**config.mk**
```make
export PLATFORM = ihp-sg13g2
export DESIGN_NAME = mem_access_ctrl
export DESIGN_NICKNAME = d
export VERILOG_FILES = /design/src/rtl/mem_access_ctrl_pkg.sv /design/src/rtl/mem_lane_align.sv /design/src/rtl/mem_access_ctrl.sv
export SDC_FILE = /design/constraint.sdc
export NUM_CORES = 1
export LEC_CHECK = 0
export ABC_AREA = 1
export BUFFER_PORTS_ARGS = -buffer_cell sg13g2_buf_2
export CAP_MARGIN = 10
export CORE_MARGIN = 17
export CORE_UTILIZATION = 35
export DETAILED_ROUTE_END_ITERATION = 7
export PLACE_DENSITY = 0.57
export SETUP_SLACK_MARGIN = 0.3
export SLEW_MARGIN = 15
export SYNTH_ARGS = -nofsm -noshare
export SYNTH_HDL_FRONTEND = slang
export SYNTH_SLANG_ARGS = --single-unit
export TNS_END_PERCENT = 5
```
**constraint.sdc**
```tcl
create_clock -name clk -period 1.4 [get_ports clk]
set_clock_uncertainty 0.15 [all_clocks]
set_input_delay 0.14 -clock clk [delete_from_list [all_inputs] [get_ports clk]]
set_output_delay 0.14 -clock clk [all_outputs]
set_load 0.005 [all_outputs]
```
**src/rtl/mem_access_ctrl_pkg.sv**
```systemverilog
// Shared types and constants for the MEM-stage data memory controller.
// Holds FSM states, funct3 access codes, byte-enable masks and legality check.
package mem_access_ctrl_pkg;

    typedef enum logic [1:0] {
        ST_IDLE = 2'd0,
        ST_BUSY = 2'd1,
        ST_DONE = 2'd2
    } state_t;

    localparam logic [2:0] F3_LB  = 3'b000;
    localparam logic [2:0] F3_LH  = 3'b001;
    localparam logic [2:0] F3_LW  = 3'b010;
    localparam logic [2:0] F3_LBU = 3'b100;
    localparam logic [2:0] F3_LHU = 3'b101;
    localparam logic [2:0] F3_SB  = 3'b000;
    localparam logic [2:0] F3_SH  = 3'b001;
    localparam logic [2:0] F3_SW  = 3'b010;

    localparam logic [3:0] BE_NONE = 4'b0000;
    localparam logic [3:0] BE_BYTE = 4'b0001;
    localparam logic [3:0] BE_HALF = 4'b0011;
    localparam logic [3:0] BE_WORD = 4'b1111;

    function automatic logic access_legal(
        input logic       is_store,
        input logic [2:0] f3,
        input logic [1:0] a
    );
        logic ok;
        case (f3)
            F3_LB, F3_LBU: ok = 1'b1;
            F3_LH, F3_LHU: ok = ~a[0];
            F3_LW:         ok = (a == 2'b00);
            default:       ok = 1'b0;
        endcase
        // stores have no unsigned variants
        if (is_store && f3[2]) ok = 1'b0;
        return ok;
    endfunction

endpackage

```
**src/rtl/mem_lane_align.sv**
```systemverilog
// Byte-lane steering: store replication/byte enables and load select/extend.
// Purely combinational; store and load sides are independent.
module mem_lane_align
    import mem_access_ctrl_pkg::*;
(
    input  logic [2:0]  st_funct3,
    input  logic [1:0]  st_addr,
    input  logic [31:0] st_data,
    output logic [3:0]  st_be,
    output logic [31:0] st_wdata,
    input  logic [2:0]  ld_funct3,
    input  logic [1:0]  ld_addr,
    input  logic [31:0] ld_word,
    output logic [31:0] ld_data
);

    logic [7:0]  ld_byte;
    logic [15:0] ld_half;

    always_comb begin
        st_be    = BE_WORD;
        st_wdata = st_data;
        case (st_funct3)
            F3_SB: begin
                st_be    = BE_BYTE << st_addr;
                st_wdata = {4{st_data[7:0]}};
            end
            F3_SH: begin
                st_be    = BE_HALF << st_addr;
                st_wdata = {2{st_data[15:0]}};
            end
            default: begin
                st_be    = BE_WORD;
                st_wdata = st_data;
            end
        endcase
    end

    always_comb begin
        ld_byte = ld_word[7:0];
        case (ld_addr)
            2'd0: ld_byte = ld_word[7:0];
            2'd1: ld_byte = ld_word[15:8];
            2'd2: ld_byte = ld_word[23:16];
            2'd3: ld_byte = ld_word[31:24];
            default: ld_byte = ld_word[7:0];
        endcase
        ld_half = ld_addr[1] ? ld_word[31:16] : ld_word[15:0];
    end

    always_comb begin
        ld_data = ld_word;
        case (ld_funct3)
            F3_LB:   ld_data = {{24{ld_byte[7]}}, ld_byte};
            F3_LBU:  ld_data = {24'd0, ld_byte};
            F3_LH:   ld_data = {{16{ld_half[15]}}, ld_half};
            F3_LHU:  ld_data = {16'd0, ld_half};
            default: ld_data = ld_word;
        endcase
    end

endmodule

```
**src/rtl/mem_access_ctrl.sv**
```systemverilog
// MEM-stage data memory controller: stalls the pipeline while a single
// registered bus transaction runs, with timeout and misalignment detection.
module mem_access_ctrl
    import mem_access_ctrl_pkg::*;
#(
    parameter int unsigned TIMEOUT_CYCLES = 255
) (
    input  logic        clk,
    input  logic        rst,
    input  logic        MemReadM,
    input  logic        MemWriteM,
    input  logic [2:0]  funct3M,
    input  logic [31:0] ALUResultM,
    input  logic [31:0] WriteDataM,
    output logic        bus_req,
    output logic        bus_we,
    output logic [31:0] bus_addr,
    output logic [31:0] bus_wdata,
    output logic [3:0]  bus_be,
    input  logic        bus_ack,
    input  logic [31:0] bus_rdata,
    input  logic        bus_err,
    output logic        StallM,
    output logic [31:0] ReadDataM,
    output logic        MisalignM,
    output logic        BusErrM
);

    localparam logic [7:0] TO_LAST = 8'(TIMEOUT_CYCLES - 1);

    state_t      state_q, state_d;
    logic [7:0]  cnt_q;
    logic [2:0]  f3_q;
    logic [1:0]  alo_q;
    logic        access, legal, issue;
    logic        done_ok, done_err;
    logic [3:0]  st_be;
    logic [31:0] st_wdata, ld_data;

    assign access = MemReadM | MemWriteM;
    assign legal  = access_legal(MemWriteM, funct3M, ALUResultM[1:0]);
    assign issue  = (state_q == ST_IDLE) && access && legal;

    mem_lane_align u_align (
        .st_funct3 (funct3M),
        .st_addr   (ALUResultM[1:0]),
        .st_data   (WriteDataM),
        .st_be     (st_be),
        .st_wdata  (st_wdata),
        .ld_funct3 (f3_q),
        .ld_addr   (alo_q),
        .ld_word   (bus_rdata),
        .ld_data   (ld_data)
    );

    always_comb begin
        state_d  = state_q;
        done_ok  = 1'b0;
        done_err = 1'b0;
        unique case (state_q)
            ST_IDLE: begin
                if (access && legal) state_d = ST_BUSY;
            end
            ST_BUSY: begin
                if (bus_ack || bus_err) begin
                    state_d  = ST_DONE;
                    done_err = bus_err;
                    done_ok  = ~bus_err;
                end else if (cnt_q == TO_LAST) begin
                    state_d  = ST_DONE;
                    done_err = 1'b1;
                end
            end
            ST_DONE: state_d = ST_IDLE;
            default: state_d = ST_IDLE;
        endcase
    end

    // reset gating keeps both strobes low while the core is held in reset
    always_comb begin
        StallM    = rst & (issue | (state_q == ST_BUSY));
        MisalignM = rst & (state_q == ST_IDLE) & access & ~legal;
    end

    always_ff @(posedge clk or negedge rst) begin
        if (!rst) begin
            state_q   <= ST_IDLE;
            cnt_q     <= 8'd0;
            f3_q      <= 3'd0;
            alo_q     <= 2'd0;
            bus_req   <= 1'b0;
            bus_we    <= 1'b0;
            bus_addr  <= 32'd0;
            bus_wdata <= 32'd0;
            bus_be    <= BE_NONE;
            ReadDataM <= 32'd0;
            BusErrM   <= 1'b0;
        end else begin
            state_q <= state_d;
            BusErrM <= done_err;
            if (issue) begin
                bus_req   <= 1'b1;
                bus_we    <= MemWriteM;
                bus_addr  <= {ALUResultM[31:2], 2'b00};
                bus_be    <= MemWriteM ? st_be : BE_WORD;
                bus_wdata <= MemWriteM ? st_wdata : 32'd0;
                f3_q      <= funct3M;
                alo_q     <= ALUResultM[1:0];
                cnt_q     <= 8'd0;
            end
            if (state_q == ST_BUSY) begin
                if (state_d == ST_DONE) begin
                    bus_req <= 1'b0;
                    bus_we  <= 1'b0;
                    bus_be  <= BE_NONE;
                end else begin
                    cnt_q <= cnt_q + 8'd1;
                end
            end
            if (done_ok && !bus_we) ReadDataM <= ld_data;
        end
    end

endmodule
```
Word-level counts from Yosys, hierarchy flattened
Cells that the tools add are included.

word-level totals
  input port bits = 105
  register bits after elaboration = 116
  output and inout bits = 105

operators by class
  bitwise gates (word level) = 9
  reduce and logical (&&, ||, !) cells = 14
  equality and inequality tests = 13
  add/sub/neg operators = 1
  shifts and indexed selects = 2
  muxes and demuxes = 30

operators with widths
  kind                   number
  $pmux W32 S4           1
  $pmux W32 S2           1
  $mux W32               1
  $pmux W8 S4            1
  $mux W8                3
  $mux W16               1
  $mux W4                4
  $eq A3 B3 Y1 const B   4
  $mux W1                12
  $add A8 B1 Y8 const B  1
  $eq A8 B8 Y1 const B   1
  $pmux W4 S2            1
  $eq A2 B2 Y1 const B   3
  $eq A3 B1 Y1 const B   2
  $logic_not A2 Y1       3
  $logic_not A3 Y1       2
  $mux W2                3
  $logic_and A1 B1 Y1    5
  $and A1 B1 Y1          4
  $eq A2 B1 Y1 const B   2
  $pmux W2 S2            1
  $reduce_or A2 Y1       2
  $shl A1 B2 Y4 const A  1
  $shl A2 B2 Y4 const A  1
  6 further kinds        9

Depth between registers and ports, before layout
Gate-level depths: netlist of the first run.

  depth in word-level cells = 10
  depth in mapped cells = 11
  depth with buffers taken out = 11

Hierarchy
A second synthesis of the first run with hierarchy kept.

unflattened totals
  cells, all modules = 608
  area, all modules = 10298.5 um^2

by module, submodules not included
  module           area each (um^2)  sequential area each (um^2)  instances  cells an instance
  mem_access_ctrl  8406.0            5682.7                       1          385
  mem_lane_align   1892.4            0.0                          1          223

Worst setup path after synthesis of the first run
No wires, ideal clock.

  kind = register to register
  from = register alo_q[1]
  to = register ReadDataM[22]
  stages on the path, launching flop included = 8
  path buffers = 2
  arrival = 908 ps
  required time = 1122 ps
  setup slack = 214 ps
  cells stage by stage = dfrbpq_1 -> buf_2 -> mux2_1 -> a21oi_1 -> nor2_1 -> a21oi_2 -> buf_4 -> a22oi_1

on the way
  cells in the longest elaborated chain, start to end = 3
  elaborated cells on any way between the ends = 7
  classes of those cells = eq/ne: 3; mux: 3; reduce/logical: 1

ends and longest elaborated chain
  what                                        line                    source
  start, declared                             mem_access_ctrl.sv:34   logic [1:0] alo_q;
  start signal, assigned                      mem_access_ctrl.sv:108  alo_q <= ALUResultM[1:0];
  $eq A2 B2 Y1, or another cell as far along  mem_lane_align.sv:41    case (ld_addr)
  $pmux W8 S4                                 mem_lane_align.sv:41
  $pmux W32 S4 *                              mem_lane_align.sv:53    case (ld_funct3)
  end signal, assigned                        mem_access_ctrl.sv:120  if (done_ok && !bus_we) ReadDataM <= ld_data;
  end, declared                               mem_access_ctrl.sv:24   output logic [31:0] ReadDataM,

Every way passes the cells marked *; elsewhere a longest branch is shown, timed or not.
A chain may end at the register's enable or synchronous reset.

Worst setup path in the final report of the first run
  from = register state_q[0]
  to = register bus_addr[13]

on the way
  cells in the longest elaborated chain, start to end = 3

ends and longest elaborated chain
  what                              line                    source
  start, declared                   mem_access_ctrl.sv:31   state_t state_q, state_d;
  start signal, assigned            mem_access_ctrl.sv:99   state_q <= state_d;
  $logic_not A2 Y1                  mem_access_ctrl.sv:42   assign issue = (state_q == ST_IDLE) && access && legal;
  $logic_and A1 B1 Y1 (2 in a row)  mem_access_ctrl.sv:42
  end signal, assigned              mem_access_ctrl.sv:104  bus_addr <= {ALUResultM[31:2], 2'b00};
  end, declared                     mem_access_ctrl.sv:17   output logic [31:0] bus_addr,

No other way between the ends.

==> results.cfg, run 1 <==
[run_status]
status = complete, but fails checks
violations = hold timing, fanout limit

[layout]
synthToLayoutAreaGrowth_pct = 63.0
utilization = 0.587
nFillCells = 1386
stdcell_area_mm2 = 0.0159
diodes = 0
final_common_cell = buf_2
nets = 1106
drive_above_1_share = 0.331
final_cell_mix = buf_2 (221), dfrbpq_1 (108), dlygate4sd3_1 (107)

[floorplan]
coreArea_mm2 = 0.0271
num_tap_cells = 0
num_io_pins = 210
die-area_mm2 = 0.0404
placementRows = 43
die_width_um = 201
initial_core_util = 0.360
die_h_um = 201

[timing]
worstMarginPinSlew_ps = 223
tns_ps = 0
fmax_mhz = 760
timing.hold.ws_ps = -89.5
drv_fanout = 1
hold_viol = 2
slew_viol_final = 0
rsz0062_at_grt = true
setup_violations = 0
finalCritPeriodShare = 0.940
finalCriticalPeriod_ps = 1320
relSlewSlack = 0.911

[logic_synthesis]
syn_inst = 566
netlist_area_mm2 = 0.00976
synthDistinctLibCells = 27
ys_warn_count = 1
syn_area_per_cell_um2 = 17.2
ys_seq_elements = 116
synth_seq_area_share = 0.582

[critical_path]
r2r_slack_ps = 80
required_ps = 1500
worstSetupStartpointType = flop
timing.rr.start = state_q[0]
end_kind = flop
path_max_fanout = 8
r2r_end = bus_addr[13]
slowest_delay_ps = 180
arrival_ps = 1410
r2r_cells = 9
crit_chain = nor3_2, nand2_2, buf_1, buf_1, buf_2, buf_8, buf_16, buf_16, mux2_1
crit_type = reg -> reg
slowest_stage = dfrbpq_2

[clock_network]
cts_hold_buf = 107
insertion_delay_ps = 370
cts_max_level = 5
max-clock-path-buffers = 3
cts.clk_slew.worst_paths_ps = 20
cts-root-buf = buf_8
clock-sinks = 116
cts_tree = done
numCtsBuffers = 49

[hold_path]
hold_path_class = in -> reg
worstHoldStart = bus_err
hold_depth = 4
holdPathEnd = BusErrM

[route]
vias = 5588
drt_wl_total_mm = 28.2
drc = 0
firstDrtPassIters = 5
drt_iter0_markers = 291
postRouteAntennaNets = 0
routed_via_density = 5.53
wl_per_cell_um = 27.9

[placement]
portBuffers = 207
gp_congestion = 0.598
dp_hpwl_mm = 20.3
placed_cell_area_mm2 = 0.0121

[power]
vdd_drop_max_uv = 8990
power_density_mw_per_mm2 = 851
power_mw = 13.5
p_leak_nw = 853

[global_route]
grt_max_degree = 17
globalRouteTotalUtil = 0.0923
first_global_vias = 5928
overflow = 0
antenna_found_initial = 0
grt_first_pass_wirelength_mm = 42.2

[run]
drv_cap = 0
==> synth_stat cells <==
cell type | count | area, um^2
nand2_1 | 71 | 515
buf_1 | 10 | 72.6
nand2_2 | 1 | 10.9
nand3_1 | 6 | 54.4
a221oi_1 | 14 | 203
a21o_1 | 1 | 12.7
nor3_1 | 6 | 54.4
buf_2 | 14 | 127
nor2b_1 | 3 | 27.2
dfrbpq_1 | 116 | 5680
mux2_1 | 33 | 599
nand4_1 | 1 | 10.9
xnor2_1 | 1 | 14.5
tielo | 1 | 7.26
inv_1 | 85 | 463
nor2_1 | 38 | 276
inv_2 | 2 | 14.5
inv_4 | 1 | 10.9
nor2_2 | 5 | 54.4
o21ai_1 | 64 | 581
a22oi_1 | 36 | 391
nor3_2 | 1 | 16.3
buf_4 | 3 | 43.5
a21oi_1 | 46 | 417
nand2b_1 | 4 | 36.3
a21oi_2 | 1 | 14.5
buf_8 | 2 | 47.2
==> cell families (layout without fill, tap and decap cells) <==
group,Yosys count,after routing,synth area share
AOI/OAI and AO/OA,162,162,0.166
and+or+nand+nor,136,136,0.108
buffers and inverters,117,561,0.0798
DFF,116,116,0.582
muxes,33,33,0.0614
other,1,2,0.000744
xor gates and xnor gates,1,1,0.00149
==> flip-flops by register name, indices dropped and copies added (netlist names), 2 cells and up <==
name,cells
cnt_q,8
bus_be,4
bus_addr,30
bus_wdata,32
ReadDataM,32
alo_q,2
state_q,2
f3_q,3
==> per-layer routing <==
metal | global-route usage | wire length [um]
Metal5 | 0 | 0
Metal4 | 0.00265 | 815
Metal3 | 0.147 | 12400
Metal2 | 0.229 | 15000
==> worst max-delay path: cells and delay by family, from the launching register on <==
family	cells	cell delay, ps
buf+inv	6	470
flops	1	180
mux	1	140
simple gates	2	240
==> timing repair <==
action / in CTS / in global routing
gates resized for setup: 51 / 7
pin swaps: 14 / 4
cloned: 0 / 0
hold endpoints to repair: 106 / 2
endpoints found under the setup margin: 115 / 117
setup buffers: 16 / 8
==> per-stage QoR <==
stage,cells,setup WS (ps),hold WS [ps]
4_1_cts,1003,101,-108
5_1_grt,1011,32.8,-101
6_report,1011,84.5,-89.5
3_5_place_dp,819,38.9,133
3_3_place_gp,819,74.3,129
2_1_floorplan,567,245,87.0
==> how the worst max path moves through the flow <==
| stage | start | end | slack [ps] | cells past startpoint |
|---|---|---|---|---|
| floorplan | funct3M[0] | bus_wdata[21] | 240 | 9 |
| global placement | ALUResultM[1] | bus_addr[10] | 70 | 8 |
| detailed placement | ALUResultM[1] | bus_wdata[11] | 40 | 9 |
| CTS | state_q[0] | StallM | 100 | 5 |
| global route | state_q[0] | MisalignM | 30 | 5 |
| finish | state_q[0] | bus_addr[13] | 80 | 9 |
==> power breakdown <==
group          switching, mW  internal, mW  total [mW]
combinational           1.17          1.35        2.52
sequential             0.392          5.88        6.27
clock                   1.34          3.41        4.75
==> cell type report <==
cell class | instances | area [um^2] | share of cell area
Clock inverter | 12 | 65.3 | 0.00411
Clock buffer | 49 | 1500 | 0.0946
Inverter | 88 | 501 | 0.0315
Tie cell | 2 | 14.5 | 0.000913
Sequential cell | 116 | 5700 | 0.358
Timing Repair Buffer | 412 | 4750 | 0.298
Multi-Input combinational cell | 332 | 3370 | 0.212
No activity file was read; power rests on OpenSTA's default activity.
==> run 2, diff against run 1 <==
BUFFER_PORTS_ARGS = default   (was -buffer_cell sg13g2_buf_2)
DONT_BUFFER_PORTS = 1   (was default)
GPL_TIMING_DRIVEN = 0   (was default)
PLACE_DENSITY = 0.48   (was 0.57)
SLEW_MARGIN = 40   (was 15)
==> run 2 against run 1 <==
Effect of this change: the flow finishes with violations (hold timing, fanout limit, setup timing); sequential power up 3%; die area is the same; wire length down 2.6%; design area is 6.1% lower; via count decreased by 12%; maximum frequency fell by 14%; cell count shrank 21%; worst setup slack got worse by 210 ps; sequential share of layout area increased by 2.3 points; non-clock buffer count down 208; count of clock-buffer cells in the layout is the same; critical path depth decreased by 1; critical path type is now reg -> out; largest power group unchanged.
==> results.cfg, run 2 (synthesis gave the netlist of run 1 again) <==
[critical_path]
worstSetupStartpointType = flop
arrival_ps = 1230
required_ps = 1110
timing.rr.start = state_q[0]
cp-endpoint = StallM
r2r_end = bus_be[1]
crit_type = reg -> out
r2r_slack_ps = -90
crit_chain = nor3_2, nand2_2, buf_8, buf_16, buf_16, buf_16, buf_16, a21oi_2
slowest_delay_ps = 190
slowest_stage = dfrbpq_2
path_common_cell = buf_16
crit_start = state_q[1]
path_max_fanout = 2
end_kind = output pin
r2r_cells = 13

[timing]
setup_violations = 9
setup_slack_ps = -121
timing.hold.ws_ps = -271
rsz0062_at_grt = true
relSlewSlack = 0.881
finalCriticalPeriod_ps = 1520
slew_viol_final = 0
worstMarginPinSlew_ps = 298
drv_fanout = 1
finalCritPeriodShare = 1.09
hold_viol = 127
tns_ps = -576
fmax_mhz = 657

[global_route]
first_global_vias = 5192
antenna_found_initial = 0
globalRouteTotalUtil = 0.0910
overflow = 0
grt_max_degree = 118
grt_first_pass_wirelength_mm = 40.3

[placement]
dp_slack_ps = -363
dp_hpwl_mm = 19.2
placed_cell_area_mm2 = 0.00999
numPlacedInstances = 593
gp_congestion = 0.568
portBuffers = 0

[hold_path]
hold_path_class = in -> async

[floorplan]
die_h_um = 201
num_io_pins = 210
coreArea_mm2 = 0.0271
initial_core_util = 0.360
die-area_mm2 = 0.0404
num_tap_cells = 0
die_width_um = 201
placementRows = 43

[clock_network]
clock-sinks = 116
insertion_delay_ps = 380
cts.clk_slew.worst_paths_ps = 30
cts-root-buf = buf_8
cts_max_level = 5
numCtsBuffers = 49
cts_hold_buf = 107
max-clock-path-buffers = 3
cts_tree = done

[layout]
nets = 898
synthToLayoutAreaGrowth_pct = 53.1
diodes = 0
final_cell_mix = dfrbpq_1 (113), dlygate4sd3_1 (107), inv_1 (93)
final_common_cell = dfrbpq_1
stdcell_area_mm2 = 0.0149
drive_above_1_share = 0.209
finalNonFillerCells = 803
utilization = 0.552
reg_top3 = ReadDataM: 32 flops, bus_wdata: 32 flops, bus_addr: 30 flops

[route]
drt_wl_total_mm = 27.5
drt_iter0_markers = 254
drc = 0
routed_via_density = 6.14
wl_per_cell_um = 34.2
postRouteAntennaNets = 0
firstDrtPassIters = 4
vias = 4933

[power]
p_leak_nw = 923
power_mw = 13.1
power_density_mw_per_mm2 = 880
vdd_drop_max_uv = 13200

[run_status]
violations = hold timing, fanout limit, setup timing
status = complete, but fails checks

[run]
drv_cap = 0
## run 2: critical path: cells and delay by family, from the launching register on
family	cells	cell delay (ps)
AOI/OAI and AO/OA	1	70
buffers and inverters	5	380
DFF	1	190
and+or+nand+nor	2	230
## run 2: cell type report
type	count	area (um^2)
plain buffers	29	717
clock buffers	49	1500
clock inverters	12	65.3
fillers	1362	12100
inverters	88	503
multi-input cells	332	3460
flip-flops and latches	116	5690
tie cells	2	14.5
repair buffers	175	2990
## run 2: worst min-delay path by stage
stage / end / depth (start not counted)
after detailed placement: bus_addr[15] / 1
after global placement: BusErrM / 2
after floorplan: BusErrM / 0
final: bus_wdata[30] / 0
after CTS: bus_wdata[30] / 0
after global routing: bus_wdata[30] / 0
## run 2: what timing repair did
action,in CTS,in global routing
pin swaps,49,26
endpoints found under the setup margin,110,118
gates cloned,0,0
resized for setup,141,29
setup buffers,32,10
endpoints found under the hold margin,228,66
## run 2: layer usage
layer / track usage / vias up / routed length (um)
Metal5: 0 / - / 0
Metal4: 0.00830 / 0 / 1230
Metal3: 0.143 / 137 / 12100
Metal2: 0.222 / 2333 / 14100
Metal1: - / 2463 / -
## run 2: power by group
part           switching [mW]  internal, mW
Clock                    1.37          3.41
Sequential              0.572          5.88
Combinational           0.839          1.07
Total                    2.78          10.4
==> run 3, diff against run 2 <==
clock period = 1.6 ns   (was 1.4 ns; I/O delays follow)
==> run 3 against run 2 <==
Effect of this change: the run ends with hold timing, fanout limit unresolved; first-iteration DRC count decreased by 7.5%; flip-flop and latch count stayed put; cell count fell by 0.87%; sequential power is 12% lower; count of clock-buffer cells in the layout unchanged; wire length barely moved; register-to-register slack gained 250 ps; design area shrank 5.4%; power fell by 14%; die area is the same; utilization shrank 3.0 points; combinational power decreased by 19%; critical endpoint unchanged; largest power group unchanged; highest routed layer is now Metal5.
==> results.cfg, run 3 (synthesis gave the netlist of run 1 again) <==
[run_status]
status = complete, but fails checks
violations = hold timing, fanout limit

[timing]
worstMarginPinSlew_ps = 314
slew_viol_final = 0
finalCriticalPeriod_ps = 1470
timing.hold.ws_ps = -236
hold_viol = 70
relSlewSlack = 0.875
drv_fanout = 2
finalCritPeriodShare = 0.917
rsz0062_at_grt = true
fmax_mhz = 681
setup_slack_ps = 133
setup_violations = 0

[layout]
final_common_cell = dlygate4sd3_1
final_cell_mix = dlygate4sd3_1 (112), dfrbpq_1 (110), inv_1 (94)
nets = 891
nFillCells = 1444
drive_above_1_share = 0.166
synthToLayoutAreaGrowth_pct = 44.8
seqCellArea_mm2 = 0.00569
reg_top3 = ReadDataM: 32 flops, bus_wdata: 32 flops, bus_addr: 30 flops
multi_input_area_mm2 = 0.00338
diodes = 0

[route]
vias = 4935
drt_iter0_markers = 235
wl_metal4_mm = 1.01
routed_via_density = 6.20
drc = 0
wl_metal2_mm = 14.3
postRouteAntennaNets = 0
route.metal3.wl_mm = 12.1
firstDrtPassIters = 4
drt_wl_total_mm = 27.5
wl_per_cell_um = 34.5

[clock_network]
clock-sinks = 116
cts_max_level = 5
insertion_delay_ps = 370
cts-root-buf = buf_8
cts.clk_slew.worst_paths_ps = 30
cts_tree = done
numCtsBuffers = 49
max-clock-path-buffers = 3

[floorplan]
coreArea_mm2 = 0.0271
placementRows = 43
die-area_mm2 = 0.0404
initial_core_util = 0.360
die_h_um = 201
num_io_pins = 210
die_width_um = 201
num_tap_cells = 0

[global_route]
overflow = 0
globalRouteTotalUtil = 0.0897
grt_max_degree = 118
grt_first_pass_wirelength_mm = 39.8
first_global_vias = 5147
antenna_found_initial = 0

[placement]
gp_congestion = 0.549
portBuffers = 0
dp_slack_ps = -176
dp_hpwl_mm = 19.3

[power]
power_mw = 11.4
vdd_drop_max_uv = 15700
power_density_mw_per_mm2 = 804
p_leak_nw = 945

[critical_path]
timing.rr.start = state_q[1]
r2r_end = bus_wdata[30]
r2r_slack_ps = 160
required_ps = 1290
r2r_cells = 10
worstSetupStartpointType = flop
end_kind = output pin
arrival_ps = 1160
path_max_fanout = 3
crit_type = reg -> out

[run]
drv_cap = 0

[hold_path]
hold_path_class = in -> async
[run 3: cell types whose count changed in the layout (fill, tap and decap cells not counted), moves of 4 or more]
cell and change:
buf_16 -17, a21oi_1 +15, a21oi_2 -15, buf_1 +14, dlygate4sd3_1 +5, buf_8 -4, nand2_1 -4, nand2_2 +4
[run 3: critical path, cell delays in order, from the launching register on]
cell and delay [ps]:
dfrbpq_2 190, nor3_2 130, nand2_2 90, buf_8 90, buf_16 70, buf_16 70
buf_16 70, a21oi_2 80
[run 3: worst max-delay path by stage]
stage                     startpoint            end  slack [ps]  cells after the start
after global routing      state_q[1]         StallM          50                      7
final                     state_q[1]         StallM         130                      7
after CTS                 state_q[0]         StallM         110                      7
after floorplan             alo_q[1]  ReadDataM[22]         410                      7
after detailed placement  funct3M[0]  bus_wdata[25]        -180                     11
after global placement    funct3M[0]  bus_wdata[22]         110                      9
[run 3: area by class of cell]
cell class	count	share of cell area
multi-input combinational	332	0.240
sequential	116	0.403
inverter	88	0.0352
tie	2	0.00103
timing repair buffer	168	0.178
clock buffer	49	0.106
clock inverter	12	0.00462
buffer	29	0.0319
[run 3: routing by layer]
| metal | vias to the layer above | share of wire | GRT usage |
|---|---|---|---|
| Metal5 | - | 0.00029 | 0 |
| Metal3 | 137 | 0.44 | 0.141 |
| Metal1 | 2447 | - | - |
| Metal2 | 2349 | 0.52 | 0.222 |
| Metal4 | 2 | 0.037 | 0.00575 |
[run 3: power by group]
| part | switching, mW | internal (mW) |
|---|---|---|
| sequential | 0.499 | 5.15 |
| combinational | 0.724 | 0.817 |
| clock | 1.19 | 2.98 |
[run 3: what timing repair did]
item | 4_1_cts | 5_1_grt
gates resized for setup | 33 | 52
endpoints found under the hold margin | 226 | 46
endpoints found under the setup margin | 75 | 105
setup buffers | 8 | 20
pin swaps | 4 | 11
hold buffers | 111 | 3
[run 3: through the flow]
stage	setup TNS, ps	area (um^2)	std cells	utilization
2_1_floorplan	0	9770	567	-
3_3_place_gp	0	9770	567	0.361
3_5_place_dp	-4310	9950	593	0.368
4_1_cts	0	13600	773	0.503
5_1_grt	0	14100	796	0.522
6_report	0	14100	796	0.522
